==> src/rtl/lab3_cache_mem_arbiter_if.sv <==
// Memory-side stream bundle: request and response val/rdy channels with
// 4-byte memory message formats.
interface lab3_cache_mem_arbiter_if;

    typedef struct packed {
        logic [2:0]  msg_type;
        logic [7:0]  opaque;
        logic [31:0] addr;
        logic [1:0]  len;
        logic [31:0] data;
    } mem_req_4B_t;

    typedef struct packed {
        logic [2:0]  msg_type;
        logic [7:0]  opaque;
        logic [1:0]  test;
        logic [1:0]  len;
        logic [31:0] data;
    } mem_resp_4B_t;

    logic         req_val;
    logic         req_rdy;
    mem_req_4B_t  req_msg;
    logic         resp_val;
    logic         resp_rdy;
    mem_resp_4B_t resp_msg;

    // master issues requests and consumes responses
    modport master (
        output req_val, req_msg, resp_rdy,
        input  req_rdy, resp_val, resp_msg
    );

    modport slave (
        input  req_val, req_msg, resp_rdy,
        output req_rdy, resp_val, resp_msg
    );

endinterface

==> src/rtl/lab3_cache_mem_arbiter.sv <==
// Two-cache to one-memory arbiter: round-robin request merge plus an in-order
// source FIFO that steers memory responses back to the requesting cache.
module lab3_cache_mem_arbiter #(
    parameter int p_num_entries = 4
) (
    input logic                      clk,
    input logic                      reset,
    lab3_cache_mem_arbiter_if.slave  cache0,
    lab3_cache_mem_arbiter_if.slave  cache1,
    lab3_cache_mem_arbiter_if.master mem
);

    localparam int PW = $clog2(p_num_entries);
    localparam int CW = PW + 1;

    logic                     prio;
    logic [PW-1:0]            wr_ptr;
    logic [PW-1:0]            rd_ptr;
    logic [CW-1:0]            count;
    logic [p_num_entries-1:0] src_fifo;

    logic fifo_full;
    logic resp_active;
    logic head_id;
    logic grant_val;
    logic grant_id;
    logic push;
    logic pop;

    assign fifo_full = (count == CW'(p_num_entries));

    always_comb begin
        grant_val = 1'b0;
        grant_id  = 1'b0;
        if (!reset && !fifo_full) begin
            if (cache0.req_val && cache1.req_val) begin
                grant_val = 1'b1;
                grant_id  = prio;
            end else if (cache0.req_val) begin
                grant_val = 1'b1;
                grant_id  = 1'b0;
            end else if (cache1.req_val) begin
                grant_val = 1'b1;
                grant_id  = 1'b1;
            end
        end
    end

    assign mem.req_val    = grant_val;
    assign mem.req_msg    = grant_id ? cache1.req_msg : cache0.req_msg;
    assign cache0.req_rdy = grant_val && !grant_id && mem.req_rdy;
    assign cache1.req_rdy = grant_val &&  grant_id && mem.req_rdy;

    // Responses only route while an id is outstanding; stray memory responses are not accepted.
    assign resp_active     = !reset && (count != '0);
    assign head_id         = src_fifo[rd_ptr];
    assign cache0.resp_val = resp_active && !head_id && mem.resp_val;
    assign cache1.resp_val = resp_active &&  head_id && mem.resp_val;
    assign cache0.resp_msg = mem.resp_msg;
    assign cache1.resp_msg = mem.resp_msg;
    assign mem.resp_rdy    = resp_active && (head_id ? cache1.resp_rdy : cache0.resp_rdy);

    assign push = grant_val && mem.req_rdy;
    assign pop  = mem.resp_val && mem.resp_rdy;

    always_ff @(posedge clk or posedge reset) begin
        if (reset) begin
            prio     <= 1'b0;
            wr_ptr   <= '0;
            rd_ptr   <= '0;
            count    <= '0;
            src_fifo <= '0;
        end else begin
            if (push) begin
                prio             <= ~grant_id;
                src_fifo[wr_ptr] <= grant_id;
                wr_ptr           <= wr_ptr + PW'(1);
            end
            if (pop) begin
                rd_ptr <= rd_ptr + PW'(1);
            end
            unique case ({push, pop})
                2'b10:   count <= count + CW'(1);
                2'b01:   count <= count - CW'(1);
                default: count <= count;
            endcase
        end
    end

endmodule

==> src/flat_wrapper.sv <==
// flat-port wrapper written by rule: the top's interface ports become plain ports
module lab3_cache_mem_arbiter_flat 
#(
    parameter int p_num_entries = 4
)
  (clk, reset, cache0_req_val, cache0_req_msg, cache0_resp_rdy, cache0_req_rdy, cache0_resp_val, cache0_resp_msg, cache1_req_val, cache1_req_msg, cache1_resp_rdy, cache1_req_rdy, cache1_resp_val, cache1_resp_msg, mem_req_val, mem_req_msg, mem_resp_rdy, mem_req_rdy, mem_resp_val, mem_resp_msg);
  lab3_cache_mem_arbiter_if cache0_i ();
  lab3_cache_mem_arbiter_if cache1_i ();
  lab3_cache_mem_arbiter_if mem_i ();
  input logic clk;
  input logic reset;
  input wire logic [$bits(cache0_i.req_val)-1:0] cache0_req_val;
  input wire logic [$bits(cache0_i.req_msg)-1:0] cache0_req_msg;
  input wire logic [$bits(cache0_i.resp_rdy)-1:0] cache0_resp_rdy;
  output wire logic [$bits(cache0_i.req_rdy)-1:0] cache0_req_rdy;
  output wire logic [$bits(cache0_i.resp_val)-1:0] cache0_resp_val;
  output wire logic [$bits(cache0_i.resp_msg)-1:0] cache0_resp_msg;
  input wire logic [$bits(cache1_i.req_val)-1:0] cache1_req_val;
  input wire logic [$bits(cache1_i.req_msg)-1:0] cache1_req_msg;
  input wire logic [$bits(cache1_i.resp_rdy)-1:0] cache1_resp_rdy;
  output wire logic [$bits(cache1_i.req_rdy)-1:0] cache1_req_rdy;
  output wire logic [$bits(cache1_i.resp_val)-1:0] cache1_resp_val;
  output wire logic [$bits(cache1_i.resp_msg)-1:0] cache1_resp_msg;
  output wire logic [$bits(mem_i.req_val)-1:0] mem_req_val;
  output wire logic [$bits(mem_i.req_msg)-1:0] mem_req_msg;
  output wire logic [$bits(mem_i.resp_rdy)-1:0] mem_resp_rdy;
  input wire logic [$bits(mem_i.req_rdy)-1:0] mem_req_rdy;
  input wire logic [$bits(mem_i.resp_val)-1:0] mem_resp_val;
  input wire logic [$bits(mem_i.resp_msg)-1:0] mem_resp_msg;
  assign cache0_i.req_val = cache0_req_val;
  assign cache0_i.req_msg = cache0_req_msg;
  assign cache0_i.resp_rdy = cache0_resp_rdy;
  assign cache0_req_rdy = cache0_i.req_rdy;
  assign cache0_resp_val = cache0_i.resp_val;
  assign cache0_resp_msg = cache0_i.resp_msg;
  assign cache1_i.req_val = cache1_req_val;
  assign cache1_i.req_msg = cache1_req_msg;
  assign cache1_i.resp_rdy = cache1_resp_rdy;
  assign cache1_req_rdy = cache1_i.req_rdy;
  assign cache1_resp_val = cache1_i.resp_val;
  assign cache1_resp_msg = cache1_i.resp_msg;
  assign mem_req_val = mem_i.req_val;
  assign mem_req_msg = mem_i.req_msg;
  assign mem_resp_rdy = mem_i.resp_rdy;
  assign mem_i.req_rdy = mem_req_rdy;
  assign mem_i.resp_val = mem_resp_val;
  assign mem_i.resp_msg = mem_resp_msg;
  lab3_cache_mem_arbiter #(.p_num_entries(p_num_entries)) u_core (.clk(clk), .reset(reset), .cache0(cache0_i), .cache1(cache1_i), .mem(mem_i));
endmodule
==> config.mk <==
export PLATFORM = ihp-sg13g2
export DESIGN_NAME = lab3_cache_mem_arbiter_flat
export DESIGN_NICKNAME = d
export VERILOG_FILES = /design/src/rtl/lab3_cache_mem_arbiter_if.sv /design/src/rtl/lab3_cache_mem_arbiter.sv /design/src/flat_wrapper.sv
export SDC_FILE = /design/constraint.sdc
export NUM_CORES = 1
export LEC_CHECK = 0
export ABC_AREA = 0
export BUFFER_PORTS_ARGS = -buffer_cell sg13g2_buf_2
export CAP_MARGIN = 20
export CORE_MARGIN = 35
export CORE_UTILIZATION = 32
export DETAILED_ROUTE_END_ITERATION = 10
export GPL_ROUTABILITY_DRIVEN = 0
export PLACE_DENSITY = 0.95
export SLEW_MARGIN = 40
export SYNTH_ARGS = -nofsm -noshare
export SYNTH_HDL_FRONTEND = slang
export SYNTH_SLANG_ARGS = --single-unit
==> constraint.sdc <==
create_clock -name clk -period 2.11 [get_ports clk]
set_input_delay 0.422 -clock clk [delete_from_list [all_inputs] [get_ports clk]]
set_output_delay 0.422 -clock clk [all_outputs]
set_load 0.1 [all_outputs]
# [Word-level counts from Yosys, hierarchy flattened]
# Index checks and enable logic that the tools add are counted.
# W data, S select, Z words.
[totals] input_bits=209 output_inout_bits=177 register_bits=12 elab_cells=52
[op_classes] n_lt_le_gt_ge=3 reduce_logical=21 n_eq_ne=3 bitwise=1 addsub=4 muxes=15
[ops] operator="$mux W77" count=1
[ops] operator="$logic_and A1 B1 Y1" count=15
[ops] operator="$mux W1" count=10
[ops] operator="$lt A2 B3 Y1 const B" count=2
[ops] operator="$pmux W3 S2" count=1
[ops] operator="$add A2 B1 Y2 const B" count=2
[ops] operator="$bwmux W4" count=1
[ops] operator="$logic_not A1 Y1" count=4
[ops] operator="$add A3 B1 Y3 const B" count=1
[ops] operator="$eq A3 B3 Y1 const B" count=1
[ops] operator="$reduce_bool A3 Y1" count=1
[ops] operator="$sub A3 B1 Y3 const B" count=1
[ops] operator="$bmux W1 S2" count=1
[ops] operator="$demux W1 S2" count=1
[ops] operator="$eq A2 B1 Y1 const B" count=1
[ops] operator="$eq A2 B2 Y1 const B" count=1
[ops] operator="$ge A2 B1 Y1 const B" count=1
[ops] operator="$reduce_bool A2 Y1" count=1
[ops] operator="$not A1 Y1" count=1

# [Depth between registers and ports, before layout]
# Gate-level depths: netlist (run 1).
[depth] ltp_word=7 ltp_mapped=7

# [Least setup slack after synthesis (run 1)]
# OpenSTA, ideal clock, no wires.
[synth_timing] path_kind="input to output" start="input mem_resp_val" end="output cache0_resp_val" path_buffers=0 path_stages=2 t_arrival_ns=1.734 setup_slack_ns=-0.046 path_cell_list="inv_1 -> nor4_1"
[synth_between] elab_chain_cells=1
[synth_rtl] element="start, declared" line_no="flat_wrapper.sv:28" rtl="input wire logic [$bits(mem_i.resp_val)-1:0] mem_resp_val;"
[synth_rtl] element="$logic_and A1 B1 Y1" line_no="lab3_cache_mem_arbiter.sv:57" rtl="assign cache0.resp_val = resp_active && !head_id && mem.resp_val;"
[synth_rtl] element="end, declared" line_no="flat_wrapper.sv:16" rtl="output wire logic [$bits(cache0_i.resp_val)-1:0] cache0_resp_val;"
# No other way between the ends.

# [Worst setup path after layout (run 1)]
[layout_timing] start="input reset" end="output mem_req_msg[1]"
[layout_between] elab_chain_cells=4
[layout_rtl] element="start, declared" line_no="flat_wrapper.sv:11" rtl="input logic reset;"
[layout_rtl] element="$logic_not A1 Y1" line_no="lab3_cache_mem_arbiter.sv:35" rtl="if (!reset && !fifo_full) begin"
[layout_rtl] element="$logic_and A1 B1 Y1" line_no="lab3_cache_mem_arbiter.sv:35"
[layout_rtl] element="$mux W1" line_no="lab3_cache_mem_arbiter.sv:35"
[layout_rtl] element="$mux W77" line_no="lab3_cache_mem_arbiter.sv:50" rtl="assign mem.req_msg = grant_id ? cache1.req_msg : cache0.req_msg;"
[layout_rtl] element="end, declared" line_no="flat_wrapper.sv:25" rtl="output wire logic [$bits(mem_i.req_msg)-1:0] mem_req_msg;"
# No other way between the ends.

==> results of run 1 <==
[per-stage QoR]
stage	power, mW	worst slack [ps]	util, %	hold WS [ps]	area (sq um)
detailed placement	1.996	100.7	66.82	288.2	6777
global route	2.147	18.19	67.25	311.3	6820
floorplan	1.698	279.8	-	262.3	3424
finish	2.088	98.51	67.25	299.5	6820
global placement	1.958	179.9	66.82	272.2	6777
CTS	2.091	99.01	67.25	299.2	6820
[registers in the layout, indices dropped and copies added (netlist names)]
name and cells:
u_core.src_fifo 4, u_core.rd_ptr 2, u_core.count 3, u_core.prio 1, u_core.wr_ptr 2
[layout make-up]
type / count / area (sq um)
clock buffers: 3 / 43.55
fillers: 412 / 3322
inverters: 5 / 27.22
multi-input cells: 128 / 1998
flip-flops and latches: 12 / 587.9
repair buffers: 260 / 4164
[worst max-delay path: stages]
cell and delay [ps]:
sg13g2_buf_2 100, sg13g2_a21oi_2 110, sg13g2_and3_1 200, sg13g2_buf_8 110, sg13g2_buf_1 210, sg13g2_mux2_1 230, sg13g2_buf_2 200
[cell usage after synthesis]
| library cell | instances | area, sq um |
|---|---|---|
| sg13g2_a21oi_1 | 1 | 9.072 |
| sg13g2_o21ai_1 | 3 | 27.22 |
| sg13g2_and3_1 | 1 | 12.70 |
| sg13g2_buf_2 | 3 | 27.22 |
| sg13g2_nor4_1 | 1 | 10.89 |
| sg13g2_nor2b_1 | 1 | 9.072 |
| sg13g2_nand2_2 | 1 | 10.89 |
| sg13g2_a21o_1 | 1 | 12.70 |
| sg13g2_or2_2 | 1 | 10.89 |
| sg13g2_mux2_2 | 1 | 19.96 |
| sg13g2_nand2b_1 | 2 | 18.14 |
| sg13g2_nand3b_1 | 1 | 12.70 |
| sg13g2_a21oi_2 | 1 | 14.52 |
| sg13g2_xor2_1 | 1 | 14.52 |
| sg13g2_inv_1 | 5 | 27.22 |
| sg13g2_nor3_1 | 2 | 18.14 |
| sg13g2_xnor2_1 | 6 | 87.09 |
| sg13g2_nor2_1 | 6 | 43.55 |
| sg13g2_buf_1 | 94 | 682.2 |
| sg13g2_nor3_2 | 1 | 16.33 |
| sg13g2_mux2_1 | 80 | 1452 |
| sg13g2_nand2_1 | 4 | 29.03 |
| sg13g2_dfrbpq_1 | 12 | 587.9 |
| sg13g2_nand3_1 | 5 | 45.36 |
| sg13g2_and2_1 | 4 | 36.29 |
| sg13g2_buf_4 | 7 | 101.6 |
| sg13g2_or2_1 | 1 | 9.072 |
| sg13g2_a221oi_1 | 2 | 29.03 |
| sg13g2_mux4_1 | 1 | 38.10 |
[cell families (layout without fill, tap and decap cells)]
group	Yosys count	in the layout	synth area share, %
buffers and inverters	109	268	24.56
multiplexers	82	82	44.23
AND/OR/NAND/NOR	31	31	8.293
flip-flops	12	12	17.22
AO/OA/AOI/OAI	8	8	2.711
XOR/XNOR	7	7	2.977
[where the power goes]
group	switching (mW)	internal [mW]
clock	0.0413	0.0522
combinational	0.838	0.650
sequential	0.0630	0.443
[path summary, 6_finish.rpt]
check	start	to	slack [ps]	depth (start not counted)
max	reset	mem_req_msg[1]	100	7
min	u_core.src_fifo[2]	u_core.src_fifo[2]	300	2
max reg2reg	u_core.count[0]	u_core.src_fifo[1]	720	5
min reg2reg	u_core.src_fifo[2]	u_core.src_fifo[2]	300	2
max in group asynchronous	reset	u_core.wr_ptr[0]	1200	3
min in group asynchronous	reset	u_core.rd_ptr[1]	620	2
[layer usage]
layer / GRT usage [%] / vias to the layer above / share of wire, %
Metal1: - / 1083 / -
Metal2: 19.51 / 1170 / 46
Metal3: 16.05 / 107 / 50
Metal4: 1.420 / 8 / 4.0
Metal5: 0.2863 / - / 0.79
==> implementation parameters, run 1 <==
Parameter                              Value

Timing
  TNS Setup ... 0 ps
  Portion of the clock cycle consumed by the worst path in the final layout ... 95.33%
  Headroom to the max-slew limit ... 79.30%
  Max-fanout violation count ... 0
  Post-Route Skew ... 4.686 ps
  Maximum operating frequency ... 497.1 MHz
  Count of final hold-check violations ... 0
  Final min period ... 2011 ps
  Worst slew pin tran ... 518.9 ps
  RSZ-0062 raised after global routing ... false
  Max-slew violation total from the final report ... 0
  Number of setup violations in the final report ... 0

Clock network
  Hold-fix buffers, CTS ... 0
  Buffer depth of the longest clock path ... 2
  Post-CTS setup buffer count ... 0
  Clock sinks ... 12
  Number of buffers created by CTS ... 3
  CTS tree ... done
  Clock Root Buffer ... sg13g2_buf_4
  Number of gates resized after CTS ... 0
  Clock slew at reported path FFs ... 40 ps
  Number of levels the H-tree was split into ... 1
  Clock network latency to the later pin of the worst-skew pair ... 170 ps

Critical path
  Critical path data arrival time ... 1590 ps
  Crit Path Class ... input port to output pin
  Required time of the worst setup path ... 1690 ps
  Worst Setup Start Kind ... input port
  Type of element capturing the critical path ... output pin
  Peak fanout along the critical path ... 8

Route
  Vias per std cell ... 5.804
  Drt initial violations ... 134
  DRC Markers ... 0
  Wire length on Metal4 ... 871 microns
  DRT Pass-1 Iters ... 4
  Wire length on Metal3 ... 10.72 mm
  Wire length per cell after detailed routing ... 53.06 microns
  Post-route ant nets ... 0
  Count of vias placed by the detailed router ... 2,368
  Post-route Metal2 wirelength ... 9.886 mm
  Detailed Route WL ... 21.65 mm

Global route
  Vias in the first global route ... 2,549
  Total overflow reported by the global router ... 0
  First-pass GRT wire length ... 28.16 mm
  Initial antenna violation count ... 0
  GRT Overall Usage ... 9.210%
  Maximum number of pins on one net before global-route repair ... 9

Pwr
  Pwr Density ... 306.2 mW/mm^2
  Leak Pwr ... 316.8 nW
  Maximum vdd drop ... 0.003804 V

Finish
  Ratio of cells with drive above 1 in the final layout ... 63.73%
  Cell Count, Final, Fillers Out ... 408
  Total number of nets in the final design ... 619
  Count of antenna diodes in the layout ... 0
  Commonest cells after routing, fill and taps aside ... sg13g2_buf_2 (199), sg13g2_mux2_1 (80), sg13g2_buf_16 (49)
  Synth-to-layout area growth ... 99.84%
  Most common cell after layout, fill and taps aside ... sg13g2_buf_2

Outcome
  Run status ... finished, final reports clean

Place
  Placed wire-length estimate after detailed placement ... 20.31 mm
  Placed Cells incl. Taps ... 405
  Total of buffers placed on input and output ports ... 244

Run
  Max_cap viols ... 0

Yosys
  Flops & latches, synth ... 12
  Synthesized net count ... 458
  Mean cell area of the mapped netlist ... 13.71 sq um
  Count of distinct cell types in the synthesized netlist ... 29
  Number of instances in the synthesized netlist ... 249
  Synth Cell Area ... 0.003413 sq mm
  Sequential cell area fraction in the yosys report ... 17.22%
  Number of warnings issued by yosys ... 1

Die
  Floorplan die width ... 173.3 microns
  Initial standard-cell utilization of the core ... 33.65%
  Vertical die dimension ... 173.3 microns
  Tap Cells ... 0
  Placeable core region ... 0.01014 sq mm
  Standard-cell row count ... 26
  Area enclosed by the die boundary ... 0.03002 sq mm
  Boundary Pins ... 386

Hold path
  Type of the tightest min-delay check ... flop to flop
(Power assumes the default switching activity.)
==> run 2, diff against run 1 <==
Settings changed: GPL_TIMING_DRIVEN set to 0.
==> run 2 against run 1 <==
  * Clock power up 3.1%
  * Register-to-register slack better by 210 ps
  * Count of clock-buffer cells in the layout unchanged
  * Sequential share of layout area about the same
  * Die area unchanged
  * Power up 7.0%
  * Maximum frequency down 1.2%
  * Sequential power about the same
  * Sequential cell count unchanged
  * Hold slack worse by 8.0 ps
  * Setup slack worse by 24 ps
  * First-iteration DRC count rose to 2.5 times the previous value
  * Critical path type unchanged
  * Largest power group unchanged
==> implementation parameters, run 2 (synthesis results as in run 1) <==
Parameter                              Value

Timing
  Final min period ... 2036 ps (+24.50 ps)
  Hold Worst Slack ... 291.5 ps (-7.971 ps)
  Count of final hold-check violations ... 0 (unchanged)
  Max-slew violation total from the final report ... 0 (unchanged)
  Portion of the clock cycle consumed by the worst path in the final layout ... 96.49% (+1.2 points)
  TNS Setup ... 0 ps (unchanged)
  Maximum operating frequency ... 491.2 MHz (-1.2%)
  Max-fanout violation count ... 0 (unchanged)
  Number of setup violations in the final report ... 0 (unchanged)
  Worst slew pin tran ... 254.8 ps (-264.2 ps)
  Post-Route Skew ... 1.115 ps (-3.571 ps)
  Headroom to the max-slew limit ... 89.84% (+11 points)

Die
  Tap Cells ... 0 (unchanged)
  Placeable core region ... 0.01014 sq mm (unchanged)
  Initial standard-cell utilization of the core ... 33.65% (unchanged)
  Boundary Pins ... 386 (unchanged)
  Standard-cell row count ... 26 (unchanged)
  Area enclosed by the die boundary ... 0.03002 sq mm (unchanged)
  Floorplan die width ... 173.3 microns (unchanged)
  Vertical die dimension ... 173.3 microns (unchanged)

Finish
  Commonest cells after routing, fill and taps aside ... sg13g2_buf_2 (316), sg13g2_buf_1 (96), sg13g2_mux2_1 (80)
  Post-route core utilization ... 67.05% (-0.20 points)
  Max FFs per register ... 4 (unchanged)
  Total number of nets in the final design ... 811 (+31%)
  Cell Count, Final, Fillers Out ... 600 (+47%)
  Count of antenna diodes in the layout ... 0 (unchanged)
  Most common cell after layout, fill and taps aside ... sg13g2_buf_2
  Largest registers ranked by flip-flop count ... u_core.src_fifo x4, u_core.count x3
  Number of filler instances in the final layout ... 478 (+16%)
  Synth-to-layout area growth ... 99.26%
  Ratio of cells with drive above 1 in the final layout ... 60.83% (-2.9 points)
  Register name with the most flops ... u_core.src_fifo

Critical path
  Buf+Inv Stages, Crit Path ... 5 (+1)
  Worst Setup Start Kind ... input port
  Worst-case reg-to-reg path depth ... 5 (unchanged)
  Peak fanout along the critical path ... 8 (unchanged)
  Cells traversed along the worst timing path ... buf_2 > a21oi_2 > and3_1 > buf_2 > buf_4 > buf_2 > mux2_1 > buf_2
  Number of logic stages on the critical path including buffering ... 8 (+1)
  Type of element capturing the critical path ... output pin
  Critical path data arrival time ... 1610 ps (+20 ps)
  Max incr delay on CP ... 210 ps (-20 ps)
  Crit Path Class ... input port to output pin
  Required time of the worst setup path ... 1690 ps (about the same)
  Slowest CP cell ... sg13g2_mux2_1
  Most common cell on crit path ... sg13g2_buf_2
  Family of cells with the greatest summed delay on the critical path ... buffers and inverters

Route
  Count of vias placed by the detailed router ... 3,262 (+38%)
  Detailed Route WL ... 29.75 mm (+37%)
  DRT Pass-1 Iters ... 4 (unchanged)
  Drt initial violations ... 339 (+150%)
  Post-route ant nets ... 0 (unchanged)
  Wire length per cell after detailed routing ... 49.59 microns (-6.5%)
  Vias per std cell ... 5.437 (-6.3%)
  DRC Markers ... 0 (unchanged)

Clock network
  Number of buffers created by CTS ... 3 (unchanged)
  Buffer depth of the longest clock path ... 2 (unchanged)
  Clock slew at reported path FFs ... 40 ps (about the same)
  Clock sinks ... 12 (unchanged)
  Number of levels the H-tree was split into ... 1 (unchanged)
  CTS tree ... done
  Clock network latency to the later pin of the worst-skew pair ... 170 ps (about the same)
  Hold-fix buffers, CTS ... 0 (unchanged)
  Clock Root Buffer ... sg13g2_buf_4
  Post-CTS setup buffer count ... 0 (unchanged)

Pwr
  Pwr Density ... 328.6 mW/mm^2 (+7.3%)
  Leak Pwr ... 281.0 nW (-11%)
  Maximum vdd drop ... 0.004357 V (+15%)

Global route
  Total overflow reported by the global router ... 0 (unchanged)
  Vias in the first global route ... 3,125 (+23%)
  GRT Overall Usage ... 12.00% (+2.8 points)
  First-pass GRT wire length ... 36.25 mm (+29%)
  Maximum number of pins on one net before global-route repair ... 9 (unchanged)
  Initial antenna violation count ... 0 (unchanged)

Hold path
  Hold path cells ... 2 (unchanged)
  Type of the tightest min-delay check ... flop to flop

Run
  Max_cap viols ... 0 (unchanged)

Place
  Placed wire-length estimate after detailed placement ... 27.14 mm (+34%)
  Total of buffers placed on input and output ports ... 338 (+39%)
  Placed Cells incl. Taps ... 597 (+47%)

Outcome
  Run status ... finished, final reports clean
[run 2: layer usage]
metal / global-route usage, % / wire length, microns / up-vias
Metal2: 26.07 / 13010 / 1602
Metal3: 22.03 / 15000 / 187
Metal5: 0 / 147 / -
Metal1: - / - / 1463
Metal4: 0.2726 / 1593 / 10
[run 2: tightest hold or removal path: stages (launching register included)]
cell and delay [ps]:
sg13g2_dfrbpq_1 190, sg13g2_nand2_1 40, sg13g2_o21ai_1 40
[run 2: worst paths after layout]
| kind | from | to | slack (ps) |
|---|---|---|---|
| max | reset | mem_req_msg[7] | 70 |
| min | u_core.src_fifo[3] | u_core.src_fifo[3] | 290 |
| max reg2reg | u_core.rd_ptr[0] | u_core.count[2] | 930 |
| min reg2reg | u_core.src_fifo[3] | u_core.src_fifo[3] | 290 |
| max in group asynchronous | reset | u_core.src_fifo[0] | 1310 |
| min in group asynchronous | reset | u_core.count[1] | 660 |
[run 2: what timing repair did]
item	4_1_cts	5_1_grt
hold endpoints to repair	0	0
gates resized for setup	4	37
endpoints found under the setup margin	24	57
[run 2: power by group]
group | switching (mW) | internal [mW]
clock network | 0.0441 | 0.0522
registers | 0.0620 | 0.443
logic | 1.15 | 0.479
[run 2: per-stage QoR]
step / cell area, sq um / power, mW / worst slack [ps]
2_1_floorplan: 3424 / 1.698 / 279.8
5_1_grt: 6800 / 2.301 / -25.61
4_1_cts: 6613 / 2.196 / 2.611
6_report: 6800 / 2.235 / 74.02
3_3_place_gp: 6490 / 2.056 / 180.6
3_5_place_dp: 6563 / 2.094 / -32.37
[run 2: final cells by class]
type                       count  area, sq um  area share, %
buffer                       104        811.0          11.93
sequential                    12        587.9          8.645
timing repair buffer         348         3333          49.01
multi-input combinational    128         1998          29.38
inverter                       5        27.22         0.4002
clock buffer                   3        43.55         0.6403
==> run 3, diff against run 2 <==
Settings changed: CORE_UTILIZATION 32 to 30, PLACE_DENSITY 0.95 to 0.92, SKIP_LAST_GASP set to 1.
Clock period 2.11 ns to 2 ns, I/O delays scaled along.
==> run 3 against run 2 <==
  * Global-route usage decreased by 1.4 points
  * First-iteration DRC count decreased by 31%
  * Routed wire length decreased by 6.7%
  * Sequential power increased by 5.1%
  * Critical endpoint is now mem_req_msg[26]
  * Largest cell class unchanged
  * Highest routed layer is now Metal4
==> implementation parameters, run 3 (synthesis results as in run 1) <==
Parameter                              Value

Finish
  Commonest cells after routing, fill and taps aside ... sg13g2_buf_2 (289), sg13g2_buf_1 (96), sg13g2_mux2_1 (80)
  Cell Count, Final, Fillers Out ... 600 (unchanged)
  Most common cell after layout, fill and taps aside ... sg13g2_buf_2
  Synth-to-layout area growth ... 103.6%
  Ratio of cells with drive above 1 in the final layout ... 60.83% (unchanged)
  Count of antenna diodes in the layout ... 0 (unchanged)
  Largest registers ranked by flip-flop count ... u_core.src_fifo x4, u_core.count x3
  Register name with the most flops ... u_core.src_fifo
  Total number of nets in the final design ... 811 (unchanged)
  Max FFs per register ... 4 (unchanged)
  Post-route standard cell area excluding fillers ... 0.006947 sq mm (+2.2%)

Clock network
  Post-CTS setup buffer count ... 0 (unchanged)
  Number of buffers created by CTS ... 3 (unchanged)
  CTS tree ... done
  Clock Root Buffer ... sg13g2_buf_4
  Clock slew at reported path FFs ... 40 ps (about the same)
  Clock sinks ... 12 (unchanged)
  Number of gates resized after CTS ... 8 (+4)
  Clock network latency to the later pin of the worst-skew pair ... 170 ps (about the same)
  Hold-fix buffers, CTS ... 0 (unchanged)
  Buffer depth of the longest clock path ... 2 (unchanged)
  Number of levels the H-tree was split into ... 1 (unchanged)

Critical path
  Buf+Inv Stages, Crit Path ... 5 (unchanged)
  Crit Path Class ... input port to output pin
  Type of element capturing the critical path ... output pin
  Most common cell on crit path ... sg13g2_buf_2
  Required time of the worst setup path ... 1600 ps (-90 ps)
  Cells traversed along the worst timing path ... buf_2 > a21oi_2 > and3_1 > buf_2 > buf_4 > buf_4 > mux2_1 > buf_2
  Critical path data arrival time ... 1530 ps (-80 ps)
  Max incr delay on CP ... 210 ps (about the same)
  Register-to-Register Setup Slack ... 730 ps (-200 ps)
  Slowest CP cell ... sg13g2_buf_2
  Worst Setup Start Kind ... input port
  Peak fanout along the critical path ... 8 (unchanged)
  Family of cells with the greatest summed delay on the critical path ... buffers and inverters

Pwr
  Combinational group share of total power ... 73.3% (+0.2 points)
  Share of total power in the clock network ... 4.3% (about the same)
  Fraction of power spent switching nets ... 55.57% (-0.81 points)
  Pwr Density ... 340.8 mW/mm^2 (+3.7%)
  Maximum vdd drop ... 0.003253 V (-25%)
  Sequential cell fraction of total power ... 22.4% (-0.2 points)
  Internal power ... 1.052 mW (+7.9%)
  Net switching power ... 1.316 mW (+4.4%)
  Leak Pwr ... 325.9 nW (+16%)

Route
  DRC Markers ... 0 (unchanged)
  Detailed Route WL ... 27.75 mm (-6.7%)
  Count of vias placed by the detailed router ... 3,040 (-6.8%)
  DRT Pass-1 Iters ... 4 (unchanged)
  Drt initial violations ... 235 (-31%)
  Wire length per cell after detailed routing ... 46.24 microns (-6.7%)
  Vias per std cell ... 5.067 (-6.8%)
  Post-route ant nets ... 0 (unchanged)

Die
  Boundary Pins ... 386 (unchanged)
  Area enclosed by the die boundary ... 0.03121 sq mm (+4.0%)
  Floorplan die width ... 176.7 microns (+2.0%)
  Placeable core region ... 0.01088 sq mm (+7.2%)
  Initial standard-cell utilization of the core ... 31.38% (-2.3 points)
  Tap Cells ... 0 (unchanged)
  Vertical die dimension ... 176.7 microns (+2.0%)
  Standard-cell row count ... 27 (+3.8%)

Timing
  Number of setup violations in the final report ... 0 (unchanged)
  Portion of the clock cycle consumed by the worst path in the final layout ... 96.31%
  Max-fanout violation count ... 0 (unchanged)
  Final min period ... 1926 ps
  Max-slew violation total from the final report ... 0 (unchanged)
  Count of final hold-check violations ... 0 (unchanged)
  Maximum operating frequency ... 519.1 MHz
  Post-Route Skew ... 2.147 ps (+1.032 ps)
  Worst slew pin tran ... 251.7 ps (-3.078 ps)
  Headroom to the max-slew limit ... 89.96% (+0.12 points)
  TNS Setup ... 0 ps (unchanged)

Outcome
  Run status ... finished, final reports clean

Run
  Max_cap viols ... 0 (unchanged)

Global route
  Maximum number of pins on one net before global-route repair ... 9 (unchanged)
  Vias in the first global route ... 3,046 (-2.5%)
  Total overflow reported by the global router ... 0 (unchanged)
  Initial antenna violation count ... 0 (unchanged)
  First-pass GRT wire length ... 33.08 mm (-8.7%)
  GRT Overall Usage ... 10.63% (-1.4 points)

Place
  Placed Cells incl. Taps ... 597 (unchanged)
  Total of buffers placed on input and output ports ... 338 (unchanged)
  Post-DP Area ... 0.006563 sq mm (unchanged)
  Placed wire-length estimate after detailed placement ... 25.62 mm (-5.6%)

Hold path
  Type of the tightest min-delay check ... flop to flop
## run 3: through the flow
step / hold slack [ps] / worst slack, ps / utilization [%] / power (mW)
after CTS: 295.7 / 10.43 / 60.88 / 2.310
after global placement: 277.8 / 128.8 / 59.68 / 2.169
after floorplan: 262.3 / 213.8 / - / 1.791
after detailed placement: 283.3 / -78.41 / 60.34 / 2.203
final: 294.1 / 73.73 / 63.88 / 2.368
after global routing: 312.8 / -0.7209 / 63.88 / 2.440
## run 3: final timing paths
kind / startpoint / endpoint / cells past startpoint
max: reset / mem_req_msg[26] / 8
min reg2reg: u_core.src_fifo[3] / u_core.src_fifo[3] / 2
max reg2reg: u_core.count[1] / u_core.prio / 8
min in group asynchronous: reset / u_core.src_fifo[2] / 3
min: u_core.src_fifo[3] / u_core.src_fifo[3] / 2
max in group asynchronous: reset / u_core.rd_ptr[0] / 3
## run 3: cell type report
cell class | instances | area (sq um)
Inverter | 5 | 27.22
Fill cell | 500 | 3928
Multi-Input combinational cell | 128 | 1998
Sequential cell | 12 | 587.9
Timing Repair Buffer | 348 | 3480
Clock buffer | 3 | 43.55
Buffer | 104 | 811.0
## run 3: worst register-to-register path: stages, from the launching register on
cell,delay (ps)
sg13g2_dfrbpq_1,230
sg13g2_nor2_1,80
sg13g2_a21oi_2,110
sg13g2_and3_1,140
sg13g2_buf_2,130
sg13g2_buf_4,130
sg13g2_buf_2,140
sg13g2_nor2_1,80
sg13g2_a21o_1,120
## run 3: power by group through the flow
| stage | Sequential (mW) | Clock, mW | Combinational [mW] |
|---|---|---|---|
| floorplan | 0.518 | 0 | 1.27 |
| global placement | 0.533 | 0 | 1.64 |
| detailed placement | 0.535 | 0 | 1.67 |
| CTS | 0.532 | 0.104 | 1.67 |
| global route | 0.540 | 0.113 | 1.79 |
| finish | 0.531 | 0.101 | 1.74 |
## run 3: per-layer routing
layer | wire length (microns) | part of all wire [%] | track usage (%)
Metal4 | 872 | 3.1 | 0.1266
Metal5 | 0 | 0 | 0
Metal2 | 12140 | 44 | 21.76
Metal3 | 14730 | 53 | 20.64
